Note: the PDK is modified. The flow below ran on ASAP7 with modified .lib files, in which the cells' delays, pin capacitances and power were randomly rescaled. The results are therefore not those of the original ASAP7. The other PDK files (.lef, .gds, wire RC) are unchanged.

## src/rtl/shift_right_iter.sv

```systemverilog
// Iterative right shifter: one bit per clock for logical, arithmetic and rotate modes.
// The result is held until out_ready is seen; data_out is zero in every state except DONE.
module shift_right_iter #(
  parameter int WIDTH = 8,
  parameter int AW    = $clog2(WIDTH)
) (
  input  logic             clk,
  input  logic             rst_n,
  input  logic             in_valid,
  output logic             in_ready,
  input  logic [WIDTH-1:0] data_in,
  input  logic [AW-1:0]    shift_amt,
  input  logic [1:0]       mode,
  output logic             out_valid,
  input  logic             out_ready,
  output logic [WIDTH-1:0] data_out,
  output logic             busy
);

  typedef enum logic [1:0] {IDLE, SHIFT, DONE} state_t;

  state_t           state, state_nxt;
  logic [WIDTH-1:0] work;
  logic [AW-1:0]    cnt;
  logic [1:0]       mode_r;
  logic             fill;
  logic             msb;
  logic             accept;

  assign accept = in_valid && (state == IDLE);

  // Bit entering at the top on each shift step; reserved mode 11 behaves as logical.
  always_comb begin
    msb = 1'b0;
    case (mode_r)
      2'b01:   msb = fill;
      2'b10:   msb = work[0];
      default: msb = 1'b0;
    endcase
  end

  always_ff @(posedge clk or negedge rst_n) begin
    if (!rst_n) state <= IDLE;
    else        state <= state_nxt;
  end

  always_comb begin
    state_nxt = state;
    case (state)
      IDLE:    if (in_valid) state_nxt = (shift_amt != '0) ? SHIFT : DONE;
      SHIFT:   if (cnt == AW'(1)) state_nxt = DONE;
      DONE:    if (out_ready) state_nxt = IDLE;
      default: state_nxt = IDLE;
    endcase
  end

  always_ff @(posedge clk or negedge rst_n) begin
    if (!rst_n) begin
      work   <= '0;
      cnt    <= '0;
      mode_r <= 2'b00;
      fill   <= 1'b0;
    end else if (accept) begin
      work   <= data_in;
      cnt    <= shift_amt;
      mode_r <= mode;
      fill   <= data_in[WIDTH-1];
    end else if (state == SHIFT) begin
      work <= {msb, work[WIDTH-1:1]};
      cnt  <= cnt - AW'(1);
    end
  end

  always_comb begin
    in_ready  = (state == IDLE);
    out_valid = (state == DONE);
    busy      = (state != IDLE);
    data_out  = (state == DONE) ? work : '0;
  end

endmodule

```

## config.mk

```make
export PLATFORM = asap7
export DESIGN_NAME = shift_right_iter
export DESIGN_NICKNAME = d
export VERILOG_FILES = /design/src/rtl/shift_right_iter.sv
export SDC_FILE = /design/constraint.sdc
export NUM_CORES = 1
export LEC_CHECK = 0
export BC_NLDM_LIB_FILES = /design/modified/asap7sc7p5t_AO_RVT_FF_nldm_211120.lib /design/modified/asap7sc7p5t_INVBUF_RVT_FF_nldm_220122.lib /design/modified/asap7sc7p5t_OA_RVT_FF_nldm_211120.lib /design/modified/asap7sc7p5t_SIMPLE_RVT_FF_nldm_211120.lib /design/modified/asap7sc7p5t_SEQ_RVT_FF_nldm_220123.lib
export BUFFER_PORTS_ARGS = -buffer_cell BUFx2_ASAP7_75t_R
export CORE_MARGIN = 1.2
export CORE_UTILIZATION = 46
export CORNER = BC
export CTS_CLUSTER_SIZE = 10
export DETAILED_ROUTE_END_ITERATION = 8
export GPL_TIMING_DRIVEN = 0
export PLACE_DENSITY = 0.75
export REMOVE_ABC_BUFFERS = 1
export SYNTH_ARGS = -nofsm -noshare
export SYNTH_HDL_FRONTEND = slang
export SYNTH_SLANG_ARGS = --single-unit
export TNS_END_PERCENT = 20
```

## constraint.sdc

```tcl
# times in ps, capacitances in fF
create_clock -name clk -period 80 [get_ports clk]
set_input_delay 16 -clock clk [delete_from_list [all_inputs] [get_ports clk]]
set_output_delay 16 -clock clk [all_outputs]
set_load 2 [all_outputs]
```

## asap7_excerpts/config.mk

```make
# Excerpt of asap7/config.mk
# A value set with ?= is a default, which the design's own settings replace.
export DONT_USE_CELLS          = *x1p*_ASAP7* *xp*_ASAP7*
export DONT_USE_CELLS          += SDF* ICG*
export IO_PLACER_H             ?= M4
export IO_PLACER_V             ?= M5
export PLACE_DENSITY ?= 0.60
export MIN_ROUTING_LAYER       ?= M2
export MIN_CLK_ROUTING_LAYER   ?= M4
export MAX_ROUTING_LAYER       ?= M7
```

## asap7_excerpts/tech.lef

```lef
# Excerpt of asap7/lef/asap7_tech_1x_201209.lef
LAYER M1
  TYPE ROUTING ;
  DIRECTION VERTICAL ;
  PITCH 0.036 ;
  WIDTH 0.018 ;
END M1
LAYER M2
  TYPE ROUTING ;
  DIRECTION HORIZONTAL ;
  WIDTH 0.018 ;
  PITCH 0.045 0.036 ;
END M2
LAYER M3
  TYPE ROUTING ;
  DIRECTION VERTICAL ;
  PITCH 0.036 ;
  WIDTH 0.018 ;
END M3
LAYER M4
  TYPE ROUTING ;
  DIRECTION HORIZONTAL ;
  PITCH 0.048 ;
  WIDTH 0.024 ;
END M4
LAYER M5
  TYPE ROUTING ;
  DIRECTION VERTICAL ;
  PITCH 0.048 ;
  WIDTH 0.024 ;
END M5
LAYER M6
  TYPE ROUTING ;
  DIRECTION HORIZONTAL ;
  PITCH 0.064 ;
  WIDTH 0.032 ;
END M6
LAYER M7
  TYPE ROUTING ;
  DIRECTION VERTICAL ;
  PITCH 0.064 ;
  WIDTH 0.032 ;
  TYPE ROUTING ;
  DIRECTION VERTICAL ;
END M7
# Excerpt of asap7/lef/asap7sc7p5t_28_R_1x_220121a.lef
SITE asap7sc7p5t
  CLASS CORE ;
  SIZE 0.054 BY 0.270 ;
END asap7sc7p5t
```

## asap7_excerpts/setRC.tcl

```tcl
# Excerpt of asap7/setRC.tcl
# kohm/um and fF/um, for estimates until the routed wires are extracted.
set_layer_rc -layer M2 -resistance 4.62311E-02 -capacitance 1.84542E-01
set_layer_rc -layer M3 -resistance 3.63251E-02 -capacitance 1.53955E-01
set_layer_rc -layer M4 -resistance 2.03083E-02 -capacitance 1.89434E-01
set_layer_rc -layer M5 -resistance 1.93005E-02 -capacitance 1.71593E-01
set_layer_rc -layer M6 -resistance 1.18619E-02 -capacitance 1.76146E-01
set_layer_rc -layer M7 -resistance 1.25311E-02 -capacitance 1.47030E-01
set_wire_rc -signal -resistance 3.23151E-02 -capacitance 1.73323E-01
set_wire_rc -clock -resistance 5.13971E-02 -capacitance 1.44549E-01
```

## asap7_excerpts/modified/cells.lib

```liberty
/* modified .lib: these are not the original PDK's values */
/* Excerpt of the modified library that the flow read. It holds, for a selection of cell families,
   the type with the most total area after synthesis (run 1). Some cells of the worst setup path
   after layout (run 1) are included. Delay tables are given for some arcs of that path, cut to the
   rows and columns near its slews and loads. Further tables are examples, with their first few
   index points only. All files have the units and conditions of the first. Other cells, attributes
   and tables are omitted. */
/* /design/modified/asap7sc7p5t_AO_RVT_FF_nldm_211120.lib (modified) */
library (asap7sc7p5t_AO_RVT_FF_nldm_211120) {
  delay_model : table_lookup;
  capacitive_load_unit (1,ff);
  leakage_power_unit : "1pW";
  time_unit : "1ps";
  voltage_unit : "1V";
  nom_voltage : 0.77;
  lu_table_template (delay_template_7x7_x1) {
    variable_1 : input_net_transition;
    variable_2 : total_output_net_capacitance;
  }
  power_lut_template (power_template_7x7_x1) {
    variable_1 : input_transition_time;
    variable_2 : total_output_net_capacitance;
  }
  cell (AO21x1_ASAP7_75t_R) {
    area : 0.08748;
    leakage_power () {
      value : 29.5254;
    }
    pin (Y) {
      direction : output;
      function : "(A1 * A2) + (B)";
      timing () {
        related_pin : "A1";
        timing_sense : positive_unate;
        timing_type : combinational;
        cell_rise (delay_template_7x7_x1) {
          index_1 ("5, 10");
          index_2 ("0.72, 1.44, 2.88");
          values ( \
            "6.0297, 7.14204, 9.13443", \
            "6.45903, 7.5732, 9.56294" \
          );
        }
      }
      internal_power () {
        related_pin : "B";
        when : "(!A1 * !A2)";
        rise_power (power_template_7x7_x1) {
          index_1 ("5, 10, 20");
          index_2 ("0.72, 1.44, 2.88");
          values ( \
            "0.16816, 0.176071, 0.182932", \
            "0.160086, 0.166595, 0.173696", \
            "0.155358, 0.161259, 0.168758" \
          );
        }
      }
    }
    pin (A1) {
      direction : input;
      capacitance : 0.626208;
    }
    pin (A2) {
      direction : input;
      capacitance : 0.640515;
    }
    pin (B) {
      direction : input;
      capacitance : 0.640808;
    }
  }
}
/* /design/modified/asap7sc7p5t_INVBUF_RVT_FF_nldm_220122.lib (modified) */
library (asap7sc7p5t_INVBUF_RVT_FF_nldm_211120) {
  lu_table_template (delay_template_7x7_x1) {
    variable_1 : input_net_transition;
    variable_2 : total_output_net_capacitance;
  }
  cell (BUFx2_ASAP7_75t_R) {
    area : 0.0729;
    leakage_power () {
      value : 47.8382;
    }
    pin (Y) {
      direction : output;
      function : "A";
      timing () {
        related_pin : "A";
        timing_sense : positive_unate;
        timing_type : combinational;
        cell_fall (delay_template_7x7_x1) {
          index_1 ("10, 20");
          index_2 ("1.44, 2.88, 5.76");
          values ( \
            "7.66683, 8.795, 10.726", \
            "9.26089, 10.3935, 12.3258" \
          );
        }
      }
    }
    pin (A) {
      direction : input;
      capacitance : 0.473174;
    }
  }
  cell (INVx1_ASAP7_75t_R) {
    area : 0.04374;
    leakage_power () {
      value : 20.222;
    }
    pin (Y) {
      direction : output;
      function : "!A";
    }
    pin (A) {
      direction : input;
      capacitance : 0.526461;
    }
  }
  cell (INVx2_ASAP7_75t_R) {
    area : 0.05832;
    pin (Y) {
      direction : output;
      function : "!A";
      timing () {
        related_pin : "A";
        timing_sense : negative_unate;
        timing_type : combinational;
        cell_fall (delay_template_7x7_x1) {
          index_1 ("10, 20");
          index_2 ("1.44, 2.88, 5.76, 11.52");
          values ( \
            "3.68867, 5.08217, 7.36336, 11.8102", \
            "4.63837, 6.49813, 9.33966, 13.8668" \
          );
        }
      }
    }
    pin (A) {
      direction : input;
      capacitance : 1.01675;
    }
  }
}
/* /design/modified/asap7sc7p5t_OA_RVT_FF_nldm_211120.lib (modified) */
library (asap7sc7p5t_OA_RVT_FF_nldm_211120) {
  lu_table_template (delay_template_7x7_x1) {
    variable_1 : input_net_transition;
    variable_2 : total_output_net_capacitance;
  }
  cell (OA22x2_ASAP7_75t_R) {
    area : 0.1458;
    leakage_power () {
      value : 80.9959;
    }
    pin (Y) {
      direction : output;
      function : "(A1 * B1) + (A1 * B2) + (A2 * B1) + (A2 * B2)";
      timing () {
        related_pin : "A1";
        timing_sense : positive_unate;
        timing_type : combinational;
        cell_rise (delay_template_7x7_x1) {
          index_1 ("5, 10, 20");
          index_2 ("1.44, 2.88, 5.76");
          values ( \
            "10.7323, 12.3518, 15.1795", \
            "11.5855, 13.2231, 16.0268", \
            "13.5409, 15.1583, 17.9544" \
          );
        }
      }
    }
    pin (A1) {
      direction : input;
      capacitance : 0.488651;
    }
    pin (A2) {
      direction : input;
      capacitance : 0.519673;
    }
    pin (B1) {
      direction : input;
      capacitance : 0.450562;
    }
    pin (B2) {
      direction : input;
      capacitance : 0.494565;
    }
  }
}
/* /design/modified/asap7sc7p5t_SIMPLE_RVT_FF_nldm_211120.lib (modified) */
library (asap7sc7p5t_SIMPLE_RVT_FF_nldm_250407) {
  lu_table_template (delay_template_7x7) {
    variable_1 : input_net_transition;
    variable_2 : total_output_net_capacitance;
  }
  power_lut_template (power_template_7x7) {
    variable_1 : input_transition_time;
    variable_2 : total_output_net_capacitance;
  }
  cell (AND3x1_ASAP7_75t_R) {
    area : 0.08748;
    cell_leakage_power : 30.3067;
    leakage_power () {
      value : 30.3067;
    }
    pin (Y) {
      direction : output;
      function : "(A * B * C)";
      timing () {
        related_pin : "A";
        timing_sense : positive_unate;
        timing_type : combinational;
        cell_rise (delay_template_7x7) {
          index_1 ("5, 10");
          index_2 ("0.72, 1.44");
          values ( \
            "8.0172, 9.3202", \
            "8.65635, 9.9521" \
          );
        }
      }
      internal_power () {
        related_pin : "C";
        rise_power (power_template_7x7) {
          index_1 ("5, 10");
          index_2 ("0.72, 1.44");
          values ( \
            "0.423686, 0.435192", \
            "0.411193, 0.422575" \
          );
        }
      }
    }
    pin (A) {
      direction : input;
      capacitance : 0.496525;
    }
    pin (B) {
      direction : input;
      capacitance : 0.46546;
    }
    pin (C) {
      direction : input;
      capacitance : 0.490517;
    }
  }
  cell (NAND2x1_ASAP7_75t_R) {
    area : 0.08748;
    cell_leakage_power : 27.7487;
    leakage_power () {
      value : 27.7487;
    }
    pin (Y) {
      direction : output;
      function : "(!A) + (!B)";
      timing () {
        related_pin : "B";
        timing_sense : negative_unate;
        timing_type : combinational;
        cell_rise (delay_template_7x7) {
          index_1 ("5, 10, 20");
          index_2 ("1.44, 2.88, 5.76");
          values ( \
            "4.82101, 7.12078, 11.5783", \
            "5.75151, 8.05632, 12.5451", \
            "7.4472, 10.0136, 14.5107" \
          );
        }
      }
    }
    pin (A) {
      direction : input;
      capacitance : 1.06819;
    }
    pin (B) {
      direction : input;
      capacitance : 1.06974;
    }
  }
  cell (NOR2x1_ASAP7_75t_R) {
    area : 0.08748;
    cell_leakage_power : 21.5603;
    leakage_power () {
      value : 21.5603;
    }
    pin (Y) {
      direction : output;
      function : "(!A * !B)";
      timing () {
        related_pin : "B";
        timing_sense : negative_unate;
        timing_type : combinational;
        cell_fall (delay_template_7x7) {
          index_1 ("10, 20, 40");
          index_2 ("0.72, 1.44, 2.88");
          values ( \
            "6.80999, 8.70943, 12.076", \
            "8.45788, 10.9694, 14.9859", \
            "10.6716, 13.9362, 19.2071" \
          );
        }
      }
    }
    pin (A) {
      direction : input;
      capacitance : 1.10033;
    }
    pin (B) {
      direction : input;
      capacitance : 1.11523;
    }
  }
  cell (OR3x1_ASAP7_75t_R) {
    area : 0.08748;
    cell_leakage_power : 29.8507;
    leakage_power () {
      value : 29.8507;
    }
    pin (Y) {
      direction : output;
      function : "(A) + (B) + (C)";
      timing () {
        related_pin : "A";
        timing_sense : positive_unate;
        timing_type : combinational;
        cell_rise (delay_template_7x7) {
          index_1 ("5, 10");
          index_2 ("0.72, 1.44, 2.88");
          values ( \
            "8.78727, 10.6182, 14.0499", \
            "10.0251, 11.8584, 15.2967" \
          );
        }
      }
    }
    pin (A) {
      direction : input;
      capacitance : 0.77136;
    }
    pin (B) {
      direction : input;
      capacitance : 0.723561;
    }
    pin (C) {
      direction : input;
      capacitance : 0.762596;
    }
  }
  cell (TIEHIx1_ASAP7_75t_R) {
    area : 0.04374;
    cell_leakage_power : 0.33729;
    leakage_power () {
      value : 0.33729;
    }
    pin (H) {
      direction : output;
      function : "1";
    }
  }
  cell (XNOR2x2_ASAP7_75t_R) {
    area : 0.16038;
    cell_leakage_power : 118.861;
    leakage_power () {
      value : 118.861;
    }
    pin (Y) {
      direction : output;
      function : "(A * B) + (!A * !B)";
      timing () {
        related_pin : "A";
        timing_sense : non_unate;
        timing_type : combinational;
        cell_rise (delay_template_7x7) {
          index_1 ("5, 10, 20");
          index_2 ("1.44, 2.88, 5.76");
          values ( \
            "19.2838, 21.3925, 25.1784", \
            "20.3584, 22.4721, 26.2541", \
            "22.239, 24.35, 28.1418" \
          );
        }
      }
    }
    pin (A) {
      direction : input;
      capacitance : 0.898259;
    }
    pin (B) {
      direction : input;
      capacitance : 0.841902;
    }
  }
}
/* /design/modified/asap7sc7p5t_SEQ_RVT_FF_nldm_220123.lib (modified) */
library (asap7sc7p5t_SEQ_RVT_FF_nldm_220123) {
  lu_table_template (delay_template_7x7) {
    variable_1 : input_net_transition;
    variable_2 : total_output_net_capacitance;
  }
  power_lut_template (passive_power_template_7x1) {
    variable_1 : input_transition_time;
  }
  cell (DFFASRHQNx1_ASAP7_75t_R) {
    area : 0.37908;
    leakage_power () {
      value : 76.2684;
    }
    pin (QN) {
      direction : output;
      function : "IQN";
      timing () {
        related_pin : "CLK";
        timing_sense : non_unate;
        timing_type : rising_edge;
        cell_rise (delay_template_7x7) {
          index_1 ("5, 10, 20");
          index_2 ("0.72, 1.44, 2.88");
          values ( \
            "25.1219, 27.5235, 31.4877", \
            "26.1521, 28.5607, 32.5267", \
            "27.9934, 30.4023, 34.3679" \
          );
        }
      }
    }
    pin (CLK) {
      direction : input;
      capacitance : 0.412585;
      internal_power () {
        when : "(!D * !RESETN * !SETN * !QN)";
        rise_power (passive_power_template_7x1) {
          index_1 ("5, 10, 20");
          values ( \
            "0.451575, 0.445041, 0.438712" \
          );
        }
      }
    }
    pin (D) {
      direction : input;
      capacitance : 0.511212;
    }
    pin (RESETN) {
      direction : input;
      capacitance : 0.658385;
    }
    pin (SETN) {
      direction : input;
      capacitance : 0.954857;
    }
    ff (IQN,IQNN) {
      clear : "!SETN";
      clocked_on : "CLK";
      next_state : "!D";
      preset : "!RESETN";
    }
  }
}
```

Results with the modified .lib:
# The excerpt's cells in the synthesized netlist (run 1)
[synth_cell_usage]
columns = ["lib_cell", "count", "area_um2"]
rows = [
  ["DFFASRHQNx1", 16, 6.065],
  ["AO21x1", 11, 0.962],
  ["AND3x1", 9, 0.787],
  ["NOR2x1", 7, 0.612],
  ["INVx1", 13, 0.569],
  ["NAND2x1", 4, 0.350],
  ["OR3x1", 3, 0.262],
  ["XNOR2x2", 1, 0.160],
  ["BUFx2", 2, 0.146],
  ["OA22x2", 1, 0.146],
  ["TIEHIx1", 1, 0.044],
  ["other types (11)", 22, 2.508],
  ["total", 90, 12.612],
]

# Worst setup path after layout (run 1), arc by arc
# With extracted wires. A load is pins plus wire; the timer also models wire resistance, so a delay can differ from the table's value at that load.
[layout_launch]
path_type = "flip-flop to output port"
launch_clock_arrival_ps = 14.9
[layout_arcs]
columns = ["lib_cell", "pins", "edges", "input_wire_delay_ps", "in_slew_ps", "output_load_fF", "cell_delay_ps"]
rows = [
  ["DFFASRHQNx1", "CLK -> QN", "rise -> rise", 0.0, 9.5, 2.75, 31.9],
  ["INVx2", "A -> Y", "rise -> fall", 0.3, 18.3, 3.39, 6.6],
  ["NAND2x1", "B -> Y", "fall -> rise", 0.2, 8.7, 3.00, 7.9],
  ["NOR2x1", "B -> Y", "rise -> fall", 0.1, 13.3, 0.52, 6.8],
  ["BUFx2", "A -> Y", "fall -> fall", 0.0, 10.3, 2.38, 8.3],
]
[layout_capture]
t_arrival_ps = 77.5
required_time_ps = 64.0
slack_ps = -13.5

Results with the modified .lib:
==> results of run 1 <==
## worst reg2reg max path, delay by kind of cell (launching register included)
family                 cells  stage delay (ps)
XOR/XNOR                   1               18
AND/OR/NAND/NOR            1               11
buffers and inverters      3               21
AO/OA/AOI/OAI              1                7
flip-flops                 1               25
## cells in the mapped netlist
library cell,instances
DFFASRHQNx1,16
INVx1,13
AO21x1,11
AND3x1,9
AO32x1,7
NOR2x1,7
AND2x2,4
NAND2x1,4
AO221x1,3
OR3x1,3
BUFx2,2
AND3x2,1
AND4x1,1
AOI21x1,1
BUFx3,1
BUFx6f,1
INVx4,1
OA211x2,1
OA22x2,1
OAI22x1,1
TIEHIx1,1
XNOR2x2,1
## timing repair
action | CTS | global route
setup endpoints to repair | 27 | 26
gates resized for setup | 21 | 0
endpoints found under the hold margin | 16 | 0
setup buffers | 14 | 1
pin swaps | 5 | 2
hold buffers | 1 | 0
## area by class of cell
type                    instances  area [sq um]
clock buffers                   4         0.394
well taps                      36          1.05
repair buffers                 43          3.78
tie cells                      16         0.700
inverters                      14         0.700
flip-flops and latches         16          6.07
multi-input cells              55          5.82
fillers                       133          6.69
## through the flow
step	cells	hold slack, ps	util	total power, mW	instance area [sq um]
finish	184	1.47	0.734	2.82	18.5
global route	184	1.16	0.734	2.90	18.5
CTS	183	1.25	0.731	2.79	18.4
detailed placement	164	17.9	0.631	1.94	15.9
global placement	164	17.6	0.631	1.92	15.9
floorplan	101	4.51	-	1.71	12.9
## flip-flops by register name (all words and copies together) (netlist names)
signal  count
fill        1
cnt         3
work        8
mode_r      2
state       2
## metal layers
layer  share of wire  GRT usage
M2              0.33      0.128
M3              0.49      0.132
M4             0.085     0.0191
M5             0.085     0.0369
M6                 0          0
M7                 0          0
## power groups by stage
stage | registers, mW | logic, mW | clock network [mW]
5_1_grt | 0.828 | 1.76 | 0.317
3_5_place_dp | 0.880 | 1.06 | 0
6_report | 0.821 | 1.70 | 0.305
2_1_floorplan | 0.856 | 0.856 | 0
3_3_place_gp | 0.875 | 1.04 | 0
4_1_cts | 0.822 | 1.66 | 0.307
## cell families after synthesis
group | count (synthesis)
buffers and inverters | 18
xor gates and xnor gates | 1
DFF | 16
other | 1
and+or+nand+nor | 29
AOI/OAI and AO/OA | 25
## path summary, 6_finish.rpt
check                                       end  cells after the start
max                                 data_out[7]                      4
min                        state[1]$_DFFE_PN0P_                      2
max reg2reg                  cnt[2]$_DFFE_PN0P_                      6
min reg2reg                 work[1]$_DFFE_PN0P_                      2
max in group asynchronous   work[7]$_DFFE_PN0P_                      2
min in group asynchronous   work[5]$_DFFE_PN0P_                      2
==> flow_metrics.env, run 1 <==
export IMPL_ys_ff_latch=16
export IMPL_area_delta_synth_final_pct=46.7
export IMPL_grtUsageTotal=0.0645
export IMPL_port_buffers=27
export IMPL_max_slew_margin_rel=0.924
export IMPL_period_needed_ps=93.5
export IMPL_setup_violations=25
export IMPL_p_per_area_mw_per_mm2=153000
export IMPL_violations="setup timing"
export IMPL_ys_seq_area_frac=0.481
export IMPL_crit_type="reg -> out"
export IMPL_crit_chain="INVx2 > NAND2x1 > NOR2x1 > BUFx2"
export IMPL_critPathArrivalTime_ps=78
export IMPL_diodes=0
export IMPL_vias_per_cell=5.86
export IMPL_seq_power_share=0.291
export IMPL_p_leak_nw=4.68
export IMPL_wire_per_inst_um=1.59
export IMPL_report_final_slew_viol_count=0
export IMPL_fmax_ghz=10.7
export IMPL_cts_max_level=1
export IMPL_wl_m3_um=145
export IMPL_cts_buffers=3
export IMPL_netlist_instances=90
export IMPL_end_kind="primary output"
export IMPL_critPathBufInv=2
export IMPL_crit_slowest_cell="DFFASRHQNx1"
export IMPL_drive_gt1_frac=0.412
export IMPL_start_kind="register"
export IMPL_worstMarginPinSlew_ps=24.2
export IMPL_fp_dieW_um=7.64
export IMPL_clock_skew_ps=1.08
export IMPL_cts_tree="built"
export IMPL_synthSimpleGateAreaFrac=0.203
export IMPL_hp_start="out_ready"
export IMPL_rsz0062_at_grt="yes"
export IMPL_start_util=0.501
export IMPL_path_delay_family="flip-flops"
export IMPL_drt_m2_wl_um=96
export IMPL_tns_ps=-177
export IMPL_worstHoldPathType="in -> reg"
export IMPL_synth_comb_area_leader="compound AO/OA/AOI/OAI gates"
export IMPL_coreArea_sq_um=25.2
export IMPL_synth_compound_area_frac=0.217
export IMPL_drc=0
export IMPL_final_nets=166
export IMPL_grt_pass1_vias=1087
export IMPL_mostFrequentLayoutCell="BUFx2"
export IMPL_pre_cts_slack_ps=-33.2
export IMPL_pwr_share_clk=0.108
export IMPL_grt_max_degree=17
export IMPL_final_cell_mix="22 x BUFx2, 21 x BUFx3, 16 x DFFASRHQNx1, 16 x TIEHIx1"
export IMPL_synth_top_cell_area_share=0.481
export IMPL_layout_setup_ws_ps=-13.5
export IMPL_gp_congestion=0.464
export IMPL_cp_max_fo=3
export IMPL_netSwitchingPower_mw=0.733
export IMPL_drv_cap=0
export IMPL_critPathMaxStageDelay_ps=32
export IMPL_route_m4_wl_um=25
export IMPL_io_pin_count=28
export IMPL_switching_share=0.260
export IMPL_rows=18
export IMPL_hold_viol=0
export IMPL_vias=1079
export IMPL_cp_required_ps=64
export IMPL_cts_buffer_depth=2
export IMPL_drt_initial_drc_count=18
export IMPL_peakVddDrop_mv=61.9
export IMPL_syn_avg_cell_area_sq_um=0.140
export IMPL_cts_sinks=16
export IMPL_p_int_mw=2.09
export IMPL_yosysTopAreaCell="DFFASRHQNx1"
export IMPL_synthTopCellsByArea="DFFASRHQNx1 48%, AO21x1 7.6%, AO32x1 6.5%"
export IMPL_syn_area_sq_um=12.6
export IMPL_clk_pin_slew_ps=9
export IMPL_rr_startpoint="state[0]$_DFFE_PN0P_"
export IMPL_first_pass_iters=3
export IMPL_status="finished with violations"
export IMPL_die_area_sq_um=58.3
export IMPL_post_route_period_util=1.17
export IMPL_synthAdderAreaFrac=0
export IMPL_regToRegSetupSlack_ps=-11
export IMPL_ant_nets=0
export IMPL_grt_first_pass_wirelength_um=479
export IMPL_netlist_cell_type_count=22
export IMPL_ys_warn_count=1
export IMPL_overflow=0
export IMPL_wirelength_um=293
export IMPL_cp_startpoint="state[1]$_DFFE_PN0P_"
export IMPL_dieHeight_um=7.64
export IMPL_synthXorXnorAreaFrac=0.0127
export IMPL_root_buffer="BUFx2"
export IMPL_combPwrFrac=0.601
export IMPL_clk_latency_ps=15
export IMPL_dp_hpwl_um=198
Note: power is estimated with default switching activity, not from simulation.
==> inputs of run 2 (changes only) <==
- ABC_AREA: default -> 1
- CORE_UTILIZATION: 46 -> 48
- PLACE_DENSITY: 0.75 -> 0.76
- REMOVE_ABC_BUFFERS: 1 -> default
Results with the modified .lib:
==> flow_metrics.env, run 2 <==
export IMPL_status="finished with violations"
export IMPL_violations="setup timing"
export IMPL_cts_tree="built"
export IMPL_gp_congestion=0.459
export IMPL_max_slew_margin_rel=0.912
export IMPL_timing_hold_ws_ps=4.06
export IMPL_final_nets=189
export IMPL_top_register="work"
export IMPL_grt_max_degree=17
export IMPL_dieHeight_um=8.02
export IMPL_wire_per_inst_um=1.51
export IMPL_grt_pass1_vias=1178
export IMPL_r2r_end="state[0]$_DFFE_PN0P_"
export IMPL_p_leak_nw=5.46
export IMPL_wl_m3_um=154
export IMPL_yosysTopAreaCell="DFFASRHQNx1"
export IMPL_rr_startpoint="state[1]$_DFFE_PN0P_"
export IMPL_die_area_sq_um=64.4
export IMPL_clock_skew_ps=1.07
export IMPL_fillCellCount=162
export IMPL_final_cell_mix="25 x AND3x1, 21 x BUFx2, 19 x INVx1"
export IMPL_synth_comb_area_leader="simple AND/OR/NAND/NOR gates"
export IMPL_report_final_slew_viol_count=0
export IMPL_fp_dieW_um=8.02
export IMPL_cts_buffers=3
export IMPL_drv_cap=0
export IMPL_hold_viol=0
export IMPL_first_pass_iters=3
export IMPL_worstHoldPathType="in -> async"
export IMPL_cp_required_ps=64
export IMPL_synthTopCellsByArea="DFFASRHQNx1 40%, AND3x1 15%, AO221x2 7.4%"
export IMPL_placed_cell_area_sq_um=19.0
export IMPL_end_kind="primary output"
export IMPL_synthAdderAreaFrac=0
export IMPL_syn_avg_cell_area_sq_um=0.136
export IMPL_drc=0
export IMPL_area_delta_synth_final_pct=40.6
export IMPL_synth_compound_area_frac=0.219
export IMPL_dp_hpwl_um=232
export IMPL_fmax_ghz=11.1
export IMPL_port_buffers=27
export IMPL_ys_warn_count=1
export IMPL_rows=20
export IMPL_drt_initial_drc_count=27
export IMPL_post_route_period_util=1.13
export IMPL_ys_seq_area_frac=0.400
export IMPL_start_util=0.505
export IMPL_route_m4_wl_um=23
export IMPL_regToRegSetupSlack_ps=-5
export IMPL_cp_max_fo=5
export IMPL_grtUsageTotal=0.0596
export IMPL_critPathArrivalTime_ps=74
export IMPL_reg2reg_depth=6
export IMPL_netlist_cell_type_count=21
export IMPL_worstMarginPinSlew_ps=28.1
export IMPL_ys_ff_latch=16
export IMPL_start_kind="register"
export IMPL_drive_gt1_frac=0.421
export IMPL_cts_buffer_depth=2
export IMPL_async_flop_share=1.00
export IMPL_cts_max_level=1
export IMPL_coreArea_sq_um=30.0
export IMPL_p_per_area_mw_per_mm2=153000
export IMPL_rsz0062_at_grt="yes"
export IMPL_clk_pin_slew_ps=10
export IMPL_synth_top_cell_area_share=0.400
export IMPL_synthXorXnorAreaFrac=0
export IMPL_period_needed_ps=90.2
export IMPL_layout_setup_ws_ps=-10.2
export IMPL_io_pin_count=28
export IMPL_synthTopCellsByCount="26 x AND3x1, 20 x INVx1, 16 x DFFASRHQNx1"
export IMPL_grt_first_pass_wirelength_um=507
export IMPL_clk_latency_ps=15
export IMPL_ant_nets=0
export IMPL_ys_flop_type="DFFASRHQNx1"
export IMPL_fin_util=0.711
export IMPL_netlist_instances=112
export IMPL_largest_reg_flops=8
export IMPL_root_buffer="BUFx2"
export IMPL_mostFrequentLayoutCell="AND3x1"
export IMPL_vias=1221
export IMPL_reg_largest_list="work (8), cnt (3)"
export IMPL_overflow=0
export IMPL_diodes=0
export IMPL_synthSimpleGateAreaFrac=0.250
export IMPL_vias_per_cell=5.79
export IMPL_cts_sinks=16
export IMPL_peakVddDrop_mv=80.3
export IMPL_crit_type="reg -> out"
export IMPL_synth_most_common_cell="AND3x1"
export IMPL_fin_total_pwr_mw=3.28
export IMPL_drt_m2_wl_um=123
export IMPL_syn_area_sq_um=15.2
export IMPL_final_area_sq_um=21.3
export IMPL_setup_violations=22
export IMPL_pre_cts_slack_ps=1.19
export IMPL_highest_layer="M5"
export IMPL_wirelength_um=319
[run 2: cell count changes in the layout (fill, tap and decap cells not counted), sizes merged, moves of 3 or more]
| cell | previous run | this run |
|---|---|---|
| AO221 | 3 | 7 |
| AND3 | 10 | 27 |
| INV | 14 | 23 |
| NAND3 | 0 | 3 |
| AO32 | 7 | 0 |
| NOR2 | 7 | 0 |
| OR3 | 3 | 0 |
| AOI21 | 1 | 7 |
| BUF | 47 | 51 |
[run 2: critical path, cell delays in order, from the launching register on]
cell and delay, ps:
DFFASRHQNx1 30, INVx2 7, BUFx6f 6, AND3x1 8, BUFx3 6
[run 2: worst max path at each step]
stage,startpoint,end,slack (ps),cells past startpoint
after global placement,state[1]$_DFFE_PN0P_,data_out[7],2,4
after detailed placement,state[1]$_DFFE_PN0P_,data_out[2],1,4
final,state[1]$_DFFE_PN0P_,data_out[7],-10,4
after global routing,state[1]$_DFFE_PN0P_,data_out[2],-14,4
after CTS,state[0]$_DFFE_PN0P_,data_out[2],-9,4
after floorplan,state[1]$_DFFE_PN0P_,state[0]$_DFFE_PN0P_,6,4
[run 2: cells by family (layout without fill, tap and decap cells)]
group / Yosys count / after routing
and+or+nand+nor: 38 / 38
buffers and inverters: 30 / 74
AOI/OAI and AO/OA: 27 / 27
DFF: 16 / 16
other: 1 / 16
[run 2: report_power, final]
part	total, mW	switching, mW	internal [mW]
clock network	0.309	0.0865	0.223
registers	0.770	0.0740	0.696
logic	2.20	0.674	1.52
total	3.28	0.835	2.44
[run 2: per-layer routing]
layer	vias up	track usage
M7	-	0
M3	65	0.122
M6	0	0
M1	479	-
M5	0	0.0292
M4	17	0.0161
M2	660	0.123
[run 2: per-stage QoR]
| stage | TNS, ps | cells |
|---|---|---|
| floorplan | 0 | 127 |
| global placement | 0 | 194 |
| detailed placement | 0 | 194 |
| CTS | -84.5 | 204 |
| global route | -188 | 211 |
| finish | -125 | 211 |
[run 2: area by class of cell]
class	count	area [sq um]	share of cell area
plain buffers	7	1.15	0.0540
repair buffers	40	3.54	0.166
tie cells	16	0.700	0.0328
inverters	23	1.09	0.0512
clock buffers	4	0.394	0.0184
multi-input cells	65	7.23	0.339
well taps	40	1.17	0.0546
flip-flops and latches	16	6.07	0.284
[run 2: what timing repair did]
action                                  4_1_cts  5_1_grt
pin swaps                                     1        2
hold buffers                                  1        0
hold endpoints to repair                     16        0
cloned                                        0        1
endpoints found under the setup margin       11       23
setup buffers                                 5        6
gates resized for setup                      16       10
==> inputs of run 3 (changes only) <==
- CAP_MARGIN: default -> 20
- CORE_UTILIZATION: 48 -> 35
- PLACE_DENSITY: 0.76 -> default
Results with the modified .lib:
==> flow_metrics.env, run 3 (same netlist as run 2, synthesis figures left out) <==
export IMPL_period_needed_ps=89.4
export IMPL_wl_m3_um=153
export IMPL_drv_cap=0
export IMPL_gp_congestion=0.491
export IMPL_largest_reg_flops=8
export IMPL_peakVddDrop_mv=31.6
export IMPL_wirelength_um=328
export IMPL_dp_hpwl_um=241
export IMPL_p_per_area_mw_per_mm2=145000
export IMPL_status="finished with violations"
export IMPL_fin_cells=209
export IMPL_grt_pass1_vias=1162
export IMPL_report_final_slew_viol_count=0
export IMPL_cts_buffer_depth=2
export IMPL_timing_hold_ws_ps=3.76
export IMPL_final_nets=181
export IMPL_ant_nets=0
export IMPL_fin_total_pwr_mw=3.01
export IMPL_worstMarginPinSlew_ps=26.9
export IMPL_drive_gt1_frac=0.393
export IMPL_port_buffers=27
export IMPL_start_util=0.374
export IMPL_fp_dieW_um=8.99
export IMPL_vias=1205
export IMPL_crit_chain="BUFx6f > BUFx12f > AND3x1 > BUFx3"
export IMPL_critPathArrivalTime_ps=73
export IMPL_rsz0062_at_grt="yes"
export IMPL_drt_m2_wl_um=129
export IMPL_mostFrequentLayoutCell="AND3x1"
export IMPL_final_cell_mix="25 x AND3x1, 21 x BUFx2, 19 x INVx1"
export IMPL_cts_sinks=16
export IMPL_worstHoldPathType="in -> async"
export IMPL_clk_latency_ps=16
export IMPL_cp_required_ps=64
export IMPL_setup_violations=18
export IMPL_first_pass_iters=3
export IMPL_hold_viol=0
export IMPL_io_pin_count=28
export IMPL_crit_type="reg -> out"
export IMPL_route_m4_wl_um=33
export IMPL_fillCellCount=250
export IMPL_cts_tree="built"
export IMPL_area_delta_synth_final_pct=36.5
export IMPL_violations="setup timing"
export IMPL_top_register="work"
export IMPL_critPathMaxStageDelay_ps=28
export IMPL_layout_setup_ws_ps=-9.37
export IMPL_root_buffer="BUFx2"
export IMPL_grt_first_pass_wirelength_um=532
export IMPL_clk_pin_slew_ps=11
export IMPL_grt_max_degree=17
export IMPL_fmax_ghz=11.2
export IMPL_drt_initial_drc_count=20
export IMPL_vias_per_cell=5.77
export IMPL_drc=0
export IMPL_diodes=0
export IMPL_start_kind="register"
export IMPL_post_place_cells=200
export IMPL_cts_max_level=1
export IMPL_wire_per_inst_um=1.57
export IMPL_reg_largest_list="work (8), cnt (3)"
export IMPL_rows=23
export IMPL_cts_buffers=3
export IMPL_end_kind="primary output"
export IMPL_cp_max_fo=10
export IMPL_post_route_period_util=1.12
export IMPL_coreArea_sq_um=40.6
export IMPL_max_slew_margin_rel=0.916
export IMPL_overflow=0
export IMPL_die_area_sq_um=80.7
export IMPL_clock_skew_ps=1.49
export IMPL_dieHeight_um=8.99
export IMPL_p_leak_nw=5.10
export IMPL_crit_slowest_cell="DFFASRHQNx1"
export IMPL_grtUsageTotal=0.0524
run 3: cell types whose count changed in the layout (fill, tap and decap cells not counted), sizes merged:
| cell | previous run | this run |
|---|---|---|
| BUF | 51 | 43 |
run 3: layout make-up:
type,instances,area (sq um),share of cell area
buffer,7,1.18,0.0570
inverter,23,1.08,0.0521
clock buffer,4,0.394,0.0190
timing repair buffer,32,2.73,0.132
tie,16,0.700,0.0338
tap,46,1.34,0.0647
sequential,16,6.07,0.293
multi-input combinational,65,7.23,0.349
run 3: per-stage QoR:
| step | area, sq um | TNS (ps) | utilization | setup slack [ps] |
|---|---|---|---|---|
| 6_report | 20.7 | -90.9 | 0.511 | -9.37 |
| 5_1_grt | 20.7 | -137 | 0.511 | -11.5 |
| 4_1_cts | 20.6 | -87.0 | 0.507 | -8.42 |
| 3_5_place_dp | 19.1 | 0 | 0.472 | 1.22 |
| 3_3_place_gp | 19.1 | 0 | 0.472 | 1.12 |
| 2_1_floorplan | 15.8 | 0 | - | 6.32 |
run 3: routing by layer:
layer  part of all wire  global-route usage  vias up
M1                    -                   -      463
M2                 0.39               0.116      672
M3                 0.47               0.102       58
M4                 0.10              0.0198       12
M5                0.037              0.0174        0
M6                    0                   0        0
M7                    0                   0        -
run 3: power breakdown:
| part | internal, mW | switching, mW |
|---|---|---|
| Clock | 0.223 | 0.0916 |
| Sequential | 0.696 | 0.0710 |
| Combinational | 1.28 | 0.646 |
| Total | 2.20 | 0.809 |
run 3: what timing repair did:
item,CTS,global route
setup buffers,4,0
endpoints found under the setup margin,11,27
endpoints found under the hold margin,12,0
resized for setup,18,5
cloned,0,0
hold buffers,1,0
pin swaps,1,8
run 3: worst max-delay path: cells and delay by family, from the launching register on:
family                 cells  cell delay, ps
buffers and inverters      3              19
flip-flops                 1              28
AND/OR/NAND/NOR            1               8
run 3: worst paths after layout:
kind / startpoint / endpoint / slack [ps] / cells past startpoint
max: state[0]$_DFFE_PN0P_ / data_out[2] / -9 / 4
min: rst_n / work[3]$_DFFE_PN0P_ / 4 / 2
max reg2reg: state[1]$_DFFE_PN0P_ / state[1]$_DFFE_PN0P_ / -0.5 / 6
min reg2reg: fill$_DFFE_PN0P_ / fill$_DFFE_PN0P_ / 28 / 2
max in group asynchronous: rst_n / fill$_DFFE_PN0P_ / 67 / 2
min in group clk: data_in[7] / work[7]$_DFFE_PN0P_ / 5 / 3
